File: config.mk
export PLATFORM = ihp-sg13g2
export DESIGN_NAME = dm_arbiter
export DESIGN_NICKNAME = d
export VERILOG_FILES = /design/src/rtl/dm_arbiter.sv
export SDC_FILE = /design/constraint.sdc
export NUM_CORES = 1
export LEC_CHECK = 0
export ABC_AREA = 1
export BUFFER_PORTS_ARGS = -buffer_cell sg13g2_buf_2
export CORE_UTILIZATION = 35
export CTS_BUF_LIST = sg13g2_buf_4
export DETAILED_ROUTE_END_ITERATION = 10
export GPL_ROUTABILITY_DRIVEN = 1
export SLEW_MARGIN = 20
export SYNTH_ARGS = -nofsm -noshare
export SYNTH_HDL_FRONTEND = slang
export SYNTH_SLANG_ARGS = --single-unit
File: constraint.sdc
create_clock -name clk -period 1.77 [get_ports clk]
set_input_delay 0.354 -clock clk [delete_from_list [all_inputs] [get_ports clk]]
set_output_delay 0.354 -clock clk [all_outputs]
set_load 0.05 [all_outputs]
File: src/rtl/dm_arbiter.sv
// rtl/dm_arbiter.sv - two-port req/gnt arbiter sequencing accesses into a one-cycle synchronous-read DM
// DM_ARBITER_RR_EN selects round-robin arbitration; undefined gives fixed m0 priority with starvation guard.
module dm_arbiter #(
  parameter int STARVE_MAX = 4
) (
  input  logic        clk,
  input  logic        clr,
  input  logic        m0_req,
  input  logic        m0_we,
  input  logic [3:0]  m0_be,
  input  logic [31:0] m0_addr,
  input  logic [31:0] m0_wd,
  output logic        m0_gnt,
  output logic        m0_rvalid,
  output logic [31:0] m0_rd,
  input  logic        m1_req,
  input  logic        m1_we,
  input  logic [3:0]  m1_be,
  input  logic [31:0] m1_addr,
  input  logic [31:0] m1_wd,
  output logic        m1_gnt,
  output logic        m1_rvalid,
  output logic [31:0] m1_rd,
  output logic        dm_we,
  output logic [3:0]  dm_be,
  output logic [31:0] dm_addr,
  output logic [31:0] dm_wd,
  input  logic [31:0] dm_dr
);

  typedef enum logic [1:0] {IDLE, ACCESS, WAIT} state_t;

  state_t      state_q, state_d;
  logic        win_q, win_d;
  logic        rd_op_q, rd_op_d;
  logic        m0_gnt_q, m0_gnt_d, m1_gnt_q, m1_gnt_d;
  logic        m0_rvalid_q, m0_rvalid_d, m1_rvalid_q, m1_rvalid_d;
  logic [31:0] m0_rd_q, m0_rd_d, m1_rd_q, m1_rd_d;
  logic        dm_we_q, dm_we_d;
  logic [3:0]  dm_be_q, dm_be_d;
  logic [31:0] dm_addr_q, dm_addr_d, dm_wd_q, dm_wd_d;
  logic        pick1;
  logic        sel_we;
  logic [3:0]  sel_be;
  logic [31:0] sel_addr, sel_wd;

`ifdef DM_ARBITER_RR_EN
  logic ptr_q, ptr_d;
  assign pick1 = (m0_req & m1_req) ? ptr_q : m1_req;
`else
  logic [3:0] cnt_q, cnt_d;
  assign pick1 = m1_req & (~m0_req | (cnt_q == 4'(STARVE_MAX)));
`endif

  assign sel_we   = pick1 ? m1_we   : m0_we;
  assign sel_be   = pick1 ? m1_be   : m0_be;
  assign sel_addr = pick1 ? m1_addr : m0_addr;
  assign sel_wd   = pick1 ? m1_wd   : m0_wd;

  always_comb begin
    state_d     = state_q;
    win_d       = win_q;
    rd_op_d     = rd_op_q;
    m0_gnt_d    = 1'b0;
    m1_gnt_d    = 1'b0;
    m0_rvalid_d = 1'b0;
    m1_rvalid_d = 1'b0;
    m0_rd_d     = m0_rd_q;
    m1_rd_d     = m1_rd_q;
    dm_we_d     = 1'b0;
    dm_be_d     = 4'b0000;
    dm_addr_d   = 32'h0;
    dm_wd_d     = 32'h0;
`ifdef DM_ARBITER_RR_EN
    ptr_d       = ptr_q;
`else
    cnt_d       = cnt_q;
`endif
    case (state_q)
      IDLE: begin
`ifndef DM_ARBITER_RR_EN
        if (!m1_req) cnt_d = 4'd0;
`endif
        if (m0_req | m1_req) begin
          // Outputs are registered, so the DM access is loaded here to appear during ACCESS.
          state_d   = ACCESS;
          win_d     = pick1;
          rd_op_d   = ~sel_we;
          m0_gnt_d  = ~pick1;
          m1_gnt_d  = pick1;
          dm_we_d   = sel_we & (|sel_be);
          dm_be_d   = sel_be;
          dm_addr_d = sel_addr & 32'hFFFF_FFFC;
          dm_wd_d   = sel_wd;
`ifdef DM_ARBITER_RR_EN
          if (m0_req & m1_req) ptr_d = ~pick1;
`else
          if (pick1) cnt_d = 4'd0;
          else if (m1_req && cnt_q != 4'(STARVE_MAX)) cnt_d = cnt_q + 4'd1;
`endif
        end
      end
      ACCESS: state_d = rd_op_q ? WAIT : IDLE;
      WAIT: begin
        state_d = IDLE;
        if (win_q) begin
          m1_rvalid_d = 1'b1;
          m1_rd_d     = dm_dr;
        end else begin
          m0_rvalid_d = 1'b1;
          m0_rd_d     = dm_dr;
        end
      end
      default: state_d = IDLE;
    endcase
  end

  always_ff @(posedge clk) begin
    if (!clr) begin
      state_q     <= IDLE;
      win_q       <= 1'b0;
      rd_op_q     <= 1'b0;
      m0_gnt_q    <= 1'b0;
      m1_gnt_q    <= 1'b0;
      m0_rvalid_q <= 1'b0;
      m1_rvalid_q <= 1'b0;
      m0_rd_q     <= 32'h0;
      m1_rd_q     <= 32'h0;
      dm_we_q     <= 1'b0;
      dm_be_q     <= 4'b0000;
      dm_addr_q   <= 32'h0;
      dm_wd_q     <= 32'h0;
`ifdef DM_ARBITER_RR_EN
      ptr_q       <= 1'b0;
`else
      cnt_q       <= 4'd0;
`endif
    end else begin
      state_q     <= state_d;
      win_q       <= win_d;
      rd_op_q     <= rd_op_d;
      m0_gnt_q    <= m0_gnt_d;
      m1_gnt_q    <= m1_gnt_d;
      m0_rvalid_q <= m0_rvalid_d;
      m1_rvalid_q <= m1_rvalid_d;
      m0_rd_q     <= m0_rd_d;
      m1_rd_q     <= m1_rd_d;
      dm_we_q     <= dm_we_d;
      dm_be_q     <= dm_be_d;
      dm_addr_q   <= dm_addr_d;
      dm_wd_q     <= dm_wd_d;
`ifdef DM_ARBITER_RR_EN
      ptr_q       <= ptr_d;
`else
      cnt_q       <= cnt_d;
`endif
    end
  end

  assign m0_gnt    = m0_gnt_q;
  assign m1_gnt    = m1_gnt_q;
  assign m0_rvalid = m0_rvalid_q;
  assign m1_rvalid = m1_rvalid_q;
  assign m0_rd     = m0_rd_q;
  assign m1_rd     = m1_rd_q;
  assign dm_we     = dm_we_q;
  assign dm_be     = dm_be_q;
  assign dm_addr   = dm_addr_q;
  assign dm_wd     = dm_wd_q;

endmodule
==> results of run 1 <==
==> metrics by stage <==
step                total power [mW]  worst slack (ns)  cell area [um^2]  instances  hold slack [ns]
global placement               5.308            0.2016             15150       1104           0.2698
detailed placement             5.315            0.2171             15150       1104           0.2746
global route                   7.434            0.2213             15940       1168          0.07165
floorplan                      5.015            0.6315             12350        781           0.2550
CTS                            7.207            0.3398             15940       1168          0.09699
finish                         7.146            0.3652             15940       1168           0.1247
==> worst max-delay path: stages, from the launching register on <==
cell	delay, ns
dfrbpq_1	0.21
nor2_2	0.12
o21ai_1	0.12
nor2_2	0.11
nand2_1	0.34
buf_2	0.19
buf_8	0.09
o21ai_1	0.09
==> worst max-delay path by stage <==
stage,startpoint,end,slack [ns],cells after the start
finish,state_q[1],dm_wd[3],0.37,7
global route,cnt_q[0],dm_wd[3],0.22,8
CTS,state_q[1],dm_wd[3],0.34,7
detailed placement,m1_req,dm_wd[12],0.22,7
global placement,m1_req,dm_wd[12],0.20,7
floorplan,m1_req,dm_addr[10],0.63,9
==> state kept, by name, indices dropped and copies added (netlist names), 2 cells and up <==
| name | count |
|---|---|
| cnt_q | 4 |
| m0_rd | 32 |
| dm_wd | 32 |
| dm_be | 4 |
| state_q | 2 |
| dm_addr | 30 |
| m1_rd | 32 |
==> area by class of cell <==
class | instances | area, um^2 | area share
clock buffer | 49 | 711.2 | 0.04461
tie | 145 | 1052 | 0.06601
sequential | 143 | 7005 | 0.4394
clock inverter | 15 | 81.65 | 0.005121
timing repair buffer | 363 | 3407 | 0.2137
inverter | 139 | 763.9 | 0.04791
multi-input combinational | 314 | 2921 | 0.1832
==> cell families after synthesis <==
logic type	after synthesis
and+or+nand+nor	116
buffers and inverters	179
xor gates and xnor gates	1
other	2
AOI/OAI and AO/OA	197
DFF	143
==> where the power goes <==
part / switching, mW / internal [mW]
Sequential: 0.0247 / 4.53
Clock: 0.845 / 1.03
Combinational: 0.462 / 0.249
==> per-layer routing <==
metal   share of wire  vias to the layer above  wire [um]
Metal1              -                     3008          -
Metal2           0.47                     2248      12560
Metal5              0                        -          0
Metal3           0.53                       46      14150
Metal4         0.0085                        0        229
==> synth_stat cells (2+ instances only) <==
cell and n:
nand2_2 61, dfrbpq_1 143, nand3_1 6, a21oi_1 68, buf_8 2, nor2_1 13
buf_16 7, nor3_1 6, buf_2 7, o21ai_1 129, nand2b_1 5, buf_1 23
nand2_1 18, nand3b_1 2, nor2b_1 2, nor2_2 3, inv_1 137
==> flow_summary.yaml, run 1 <==
synthesis:
  ys.flop_type: "dfrbpq_1"
  synth-xor-area-share: 0.001283
  synth_mux_area_frac: 0
  synth_comb_area_leader: "compound AO/OA/AOI/OAI gates"
  yosys.area.top_type: "dfrbpq_1"
  syn_inst: 638
  yosys.area.top_type_share: 0.6191
  seq_area_frac_synth: 0.6191
  yosys.area_share.simple: 0.09894
  synth.area.top_cells: "dfrbpq_1, o21ai_1, inv_1"
  ys_ff_latch: 143
  synth_cell_types: 23
  synth_compound_area_frac: 0.1580
  yosysWarnings: 1
  avgSynthCellArea_um2: 17.73
  synth_area_mm2: 0.01131
drt:
  wl_um: 26940
  drt_iter0_markers: 167
  wire_per_inst_um: 23.06
  antenna_left: 0
  dr.pass1.iters: 4
  dr_total_vias: 5302
  avgViaCountPerCell: 4.539
  drcViolationCount: 0
layout:
  layout_common_cells: "buf_2, inv_1, dfrbpq_1, tiehi, o21ai_1"
  syn2layout_area_growth_pct: 40.91
  fin_nets: 1329
  num-fill-cells: 1878
  final_util: 0.4999
  diodes: 0
  drive_above_1_share: 0.3741
  final_common_cell: "buf_2"
global_routing:
  grtUsagemetal2: 0.1625
  grtUsagemetal3: 0.1459
  grt-busiest-layer: "Metal2"
  globalRoutemetal4Util: 0
  grt_pass1_wl_um: 39510
  grt_usage: 0.07695
  grt_pass1_vias: 5709
  antenna_found_initial: 0
  gr-total-overflow: 0
  grt_max_degree: 17
timing:
  slew_violations: 0
  setup-violations-final: 0
  rsz0062_at_grt: "no"
  slew_headroom: 0.8505
  fin_crit_sh: 0.7937
  clock.fmax_mhz: 711.8
  hold_viol: 0
  tightest_slew_ns: 0.3747
  fin_worst_skew_ns: 0.01217
  setup_tns_ns: 0
  min_period_ns: 1.405
  drv_fanout: 1
clocking:
  cts_setup_buffers: 0
  worstSkewPairLatency_ns: 0.39
  cts_sinks: 143
  postCtsHoldBufs: 0
  clkTransAtPathRegs_ns: 0.04
  htree_levels: 5
  cts_resized: 0
  cts_tree: "built"
  clockBufferDepth: 3
  cts-root-buf: "buf_4"
  cts_inserted_buffers: 49
worst_hold_path:
  hp-class: "input pin to flip-flop"
  hold_path.startpoint: "m1_wd[1]"
  whs_endpoint: "dm_wd[1]"
  min_path_cells: 3
placed_design:
  finalWeightedCongestion: 0.6124
  dp_hpwl_um: 22200
  port_buffers: 304
setup_path:
  worstSetupStartpointType: "flip-flop"
  cp.arrival_ns: 1.65
  critPathKind: "flip-flop to flip-flop"
  cp_max_fo: 8
  cp-end-kind: "flip-flop"
  r2r-start: "state_q[1]"
  r2r_slack_ns: 0.37
  required_ns: 2.02
  crit-reg2reg-capture: "dm_wd[3]"
  r2r_cells: 7
power:
  p_leak_nw: 1084
  power_density_mw_per_mm2: 448.2
  ir_drop_mv: 6.028
status:
  status: "complete, but fails checks"
  violations: "max-fanout violations"
die:
  core_mm2: 0.03189
  ios: 311
  die_x_um: 214.8
  num_tap_cells: 0
  dieArea_mm2: 0.04614
  die-height_um: 214.8
  initial_core_util: 0.3548
  placementRows: 47
run:
  maxCapViolations: 0
No activity file was read; power rests on OpenSTA's default activity.
==> inputs of run 2 (changes only) <==
==> constraint.sdc (replaced) <==
create_clock -name clk -period 1.4 [get_ports clk]
set_input_delay 0.28 -clock clk [delete_from_list [all_inputs] [get_ports clk]]
set_output_delay 0.28 -clock clk [all_outputs]
set_load 0.05 [all_outputs]
==> run 2 against run 1 <==
The flow still finishes with violations (max-fanout violations). Critical path depth up 3. Flip-flop and latch count is the same. Utilization increased by 0.18 points. Die area stayed put. Global-route usage increased by 0.12 points. Non-clock buffer count grew 11. Critical path type unchanged. Highest routed layer is now Metal5.
==> flow_summary.yaml, run 2 (synthesized netlist as in run 1, its figures left out) <==
setup_path:
  r2r_slack_ns: 0.17
  worstSetupEndpoint: "dm_addr[28]"
  cp_max_fo: 8
  worstSetupStartpointType: "flip-flop"
  max_stage_delay_ns: 0.21
  r2r_cells: 10
  r2r-start: "cnt_q[0]"
  critPathKind: "flip-flop to flip-flop"
  crit_start: "cnt_q[0]"
  cp-end-kind: "flip-flop"
  crit_chain: "nor2_1 > nand2_1 > nand2_2 > nand2_2 > nor2_2 > buf_8 > buf_4 > buf_8 > nand2_2 > o21ai_1"
  cp.arrival_ns: 1.49
  crit-reg2reg-capture: "dm_addr[28]"
  required_ns: 1.66
  cpMaxStageDelayCell: "dfrbpq_1"
  cpMostUsedCell: "nand2_2"
drt:
  drt_iter0_markers: 152
  route.metal4.wl_um: 60
  dr.pass1.iters: 4
  drcViolationCount: 0
  dr_total_vias: 5302
  avgViaCountPerCell: 4.497
  wire_per_inst_um: 23.14
  wl_um: 27280
  antenna_left: 0
  wl_metal2_um: 12750
  dr_wl_metal3_um: 14460
layout:
  fin_nets: 1340
  final_common_cell: "buf_2"
  syn2layout_area_growth_pct: 41.40
  stdcell_count: 1179
  drive_above_1_share: 0.3766
  final_area_mm2: 0.01600
  final_util: 0.5017
  diodes: 0
  layout_common_cells: "buf_2, inv_1, dfrbpq_1, tiehi, o21ai_1"
  num-fill-cells: 1895
timing:
  fin_worst_skew_ns: 0.006937
  slew_headroom: 0.8841
  rsz0062_at_grt: "no"
  hold_slack_ns: 0.04868
  setup_tns_ns: 0
  hold_viol: 0
  fin_crit_sh: 0.8797
  clock.fmax_mhz: 811.9
  min_period_ns: 1.232
  fin_ws_ns: 0.1684
  tightest_slew_ns: 0.2906
  drv_fanout: 1
  setup-violations-final: 0
  slew_violations: 0
clocking:
  cts_inserted_buffers: 49
  cts_sinks: 143
  clkTransAtPathRegs_ns: 0.04
  cts_tree: "built"
  htree_levels: 5
  cts-root-buf: "buf_4"
  clockBufferDepth: 3
  worstSkewPairLatency_ns: 0.39
power:
  p_leak_nw: 1074
  total_power_mw: 9.038
  ir_drop_mv: 7.682
  power_density_mw_per_mm2: 564.9
worst_hold_path:
  hp-class: "input pin to flip-flop"
global_routing:
  grt_pass1_wl_um: 40380
  gr-total-overflow: 0
  grt_usage: 0.07811
  grt_pass1_vias: 5872
  antenna_found_initial: 0
  grt_max_degree: 17
status:
  violations: "max-fanout violations"
  status: "complete, but fails checks"
die:
  initial_core_util: 0.3548
  die-height_um: 214.8
  num_tap_cells: 0
  dieArea_mm2: 0.04614
  placementRows: 47
  die_x_um: 214.8
  ios: 311
  core_mm2: 0.03189
placed_design:
  dp_hpwl_um: 22320
  dpl_worst_slack_ns: 0.05984
  dp_cells: 1112
  port_buffers: 304
  dpl_cell_area_mm2: 0.01516
  finalWeightedCongestion: 0.6133
run:
  maxCapViolations: 0
[run 2: cell count changes in the layout (fill, tap and decap cells not counted)]
cell / before / now
buf_8: 13 / 6
buf_2: 309 / 316
dlygate4sd3_1: 0 / 3
buf_1: 41 / 42
buf_4: 49 / 56
[run 2: cell type report]
cell class | instances | area, um^2 | share of cell area
timing repair buffer | 374 | 3464 | 0.2165
tie | 145 | 1052 | 0.06577
sequential | 143 | 7005 | 0.4379
inverter | 139 | 763.9 | 0.04774
clock buffer | 49 | 711.2 | 0.04445
multi-input combinational | 314 | 2921 | 0.1826
clock inverter | 15 | 81.65 | 0.005103
[run 2: how the worst min path moves through the flow]
stage,depth (start not counted),end,from,slack (ns)
final,3,dm_wd[5],m1_wd[5],0.05
after global routing,3,dm_addr[27],m1_addr[27],0.0002
after CTS,3,dm_wd[5],m1_wd[5],0.02
after detailed placement,2,state_q[1],rd_op_q,0.27
after global placement,2,state_q[1],rd_op_q,0.27
after floorplan,2,state_q[1],rd_op_q,0.25
[run 2: report_power, final]
| group | internal, mW | switching, mW |
|---|---|---|
| registers | 5.73 | 0.0307 |
| logic | 0.308 | 0.586 |
| clock network | 1.31 | 1.08 |
| total | 7.34 | 1.69 |
[run 2: metal layers]
metal   share of wire  global-route usage  vias to the layer above
Metal1              -                   -                     3031
Metal2           0.47              0.1636                     2246
Metal3           0.53              0.1491                       23
Metal4         0.0022                   0                        2
Metal5        0.00022                   0                        -
[run 2: critical path, delay by kind of cell, from the launching register on]
kind,cells,cell delay (ns)
AO/OA/AOI/OAI,1,0.04
buffers and inverters,3,0.36
flip-flops,1,0.21
AND/OR/NAND/NOR,6,0.51
[run 2: what timing repair did]
| action | CTS | global route |
|---|---|---|
| hold buffers | 0 | 3 |
| endpoints found under the setup margin | 0 | 2 |
| setup buffers | 0 | 0 |
| hold endpoints to repair | 0 | 3 |
| gates resized for setup | 0 | 1 |
==> inputs of run 3 (changes only) <==
--- a/config.mk
+++ b/config.mk
@@ -7,7 +7,7 @@
 export LEC_CHECK = 0
 export ABC_AREA = 1
 export BUFFER_PORTS_ARGS = -buffer_cell sg13g2_buf_2
-export CORE_UTILIZATION = 35
+export CORE_UTILIZATION = 29
 export CTS_BUF_LIST = sg13g2_buf_4
 export DETAILED_ROUTE_END_ITERATION = 10
 export GPL_ROUTABILITY_DRIVEN = 1
==> constraint.sdc (replaced) <==
create_clock -name clk -period 1.06 [get_ports clk]
set_input_delay 0.212 -clock clk [delete_from_list [all_inputs] [get_ports clk]]
set_output_delay 0.212 -clock clk [all_outputs]
set_load 0.05 [all_outputs]
==> run 3 against run 2 <==
Design area is 20% higher. Clock skew increased by 0.0038 ns. Critical path depth unchanged. Total power up 38%. The flow finishes with violations (max-fanout violations, negative setup slack).
==> flow_summary.yaml, run 3 (synthesized netlist as in run 1, its figures left out) <==
status:
  status: "complete, but fails checks"
  violations: "max-fanout violations, negative setup slack"
global_routing:
  grtUsagemetal3: 0.1483
  gr-total-overflow: 0
  grt_usage: 0.08637
  grt_pass1_vias: 7022
  grt_max_degree: 17
  grtUsagemetal2: 0.1945
  antenna_found_initial: 0
  grt-busiest-layer: "Metal2"
  globalRoutemetal4Util: 0.007726
  grt_pass1_wl_um: 52470
timing:
  clock.fmax_mhz: 912.7
  slew_violations: 0
  setup-violations-final: 17
  drv_fanout: 1
  rsz0062_at_grt: "yes"
  fin_ws_ns: -0.03567
  fin_crit_sh: 1.034
  tightest_slew_ns: 0.1667
  min_period_ns: 1.096
  slew_headroom: 0.9335
  setup_tns_ns: -0.2153
  hold_viol: 0
  fin_worst_skew_ns: 0.01069
layout:
  drive_above_1_share: 0.3538
  num-fill-cells: 2053
  final_area_mm2: 0.01919
  final_common_cell: "buf_2"
  syn2layout_area_growth_pct: 69.63
  layout_common_cells: "buf_2, inv_1, dlygate4sd3_1"
  ff_latch_area_mm2: 0.007009
  diodes: 0
  multi_input_area_mm2: 0.002950
  fin_nets: 1526
clocking:
  cts_sinks: 143
  cts_inserted_buffers: 49
  clkTransAtPathRegs_ns: 0.04
  clockBufferDepth: 3
  cts_tree: "built"
  htree_levels: 5
  worstSkewPairLatency_ns: 0.39
  cts-root-buf: "buf_4"
setup_path:
  max_stage_delay_ns: 0.19
  cp-end-kind: "flip-flop"
  cp.arrival_ns: 1.33
  required_ns: 1.29
  critPathKind: "flip-flop to flip-flop"
  crit_chain: "nor2_2 > o21ai_1 > nor2_2 > inv_4 > nor2_2 > buf_8 > buf_16 > buf_16 > nand2_2 > o21ai_1"
  cp_max_fo: 7
  worstSetupStartpointType: "flip-flop"
  cpMaxStageDelayCell: "dfrbpq_2"
  cpMostUsedCell: "nor2_2"
die:
  die-height_um: 232.5
  num_tap_cells: 0
  ios: 311
  initial_core_util: 0.2982
  dieArea_mm2: 0.05407
  core_mm2: 0.03794
  placementRows: 51
  die_x_um: 232.5
worst_hold_path:
  hp-class: "input pin to flip-flop"
power:
  power_density_mw_per_mm2: 651.5
  p_leak_nw: 1345
  ir_drop_mv: 14.33
placed_design:
  port_buffers: 304
  dpl_cell_area_mm2: 0.01559
  dp_hpwl_um: 24190
  finalWeightedCongestion: 0.6395
  dpl_worst_slack_ns: -0.1027
drt:
  wl_um: 36370
  drcViolationCount: 0
  wire_per_inst_um: 26.65
  dr.pass1.iters: 4
  dr_total_vias: 6558
  drt_iter0_markers: 327
  antenna_left: 0
  avgViaCountPerCell: 4.804
run:
  maxCapViolations: 0
run 3: worst paths after layout:
check                           slack (ns)         to  cells past startpoint  startpoint
worst max register to register       -0.04  dm_wd[28]                     10  state_q[1]
worst min-delay path                  0.03  m1_rd[11]                      3   dm_dr[11]
worst max-delay path                 -0.04  dm_wd[28]                     10  state_q[1]
worst min register to register        0.29  m0_rd[28]                      2   m0_rd[28]
run 3: final cells by class:
type | instances | area share
Tie cell | 145 | 0.05483
Timing Repair Buffer | 560 | 0.3450
Inverter | 139 | 0.03999
Clock inverter | 15 | 0.004254
Clock buffer | 49 | 0.03706
Multi-Input combinational cell | 314 | 0.1537
Sequential cell | 143 | 0.3652
run 3: where the power goes:
group,switching (mW),internal (mW)
sequential,0.0486,7.56
clock,1.47,1.73
combinational,0.920,0.776
total,2.43,10.1
run 3: metrics by stage:
step	std cells	power, mW	util	hold slack, ns
floorplan	781	8.375	-	0.2550
global placement	1140	8.909	0.4107	0.2707
detailed placement	1142	8.925	0.4110	0.2775
CTS	1360	12.48	0.4983	0.0008631
global route	1365	12.98	0.5059	-0.003352
finish	1365	12.50	0.5059	0.03108
run 3: critical path, delay by kind of cell, from the launching register on:
family	cells	cell delay, ns
DFF	1	0.19
buffers and inverters	4	0.31
AOI/OAI and AO/OA	2	0.15
and+or+nand+nor	4	0.30
run 3: routing by layer:
metal | vias up | routed length, um
Metal4 | 0 | 1451
Metal5 | - | 0
Metal1 | 3404 | -
Metal2 | 2957 | 17470
Metal3 | 197 | 17450
run 3: repair_timing:
| item | CTS | global route |
|---|---|---|
| setup endpoints to repair | 74 | 121 |
| gates resized for setup | 16 | 32 |
| setup buffers | 11 | 3 |
| pin swaps | 6 | 10 |
| endpoints found under the hold margin | 88 | 5 |
| hold buffers | 143 | 5 |
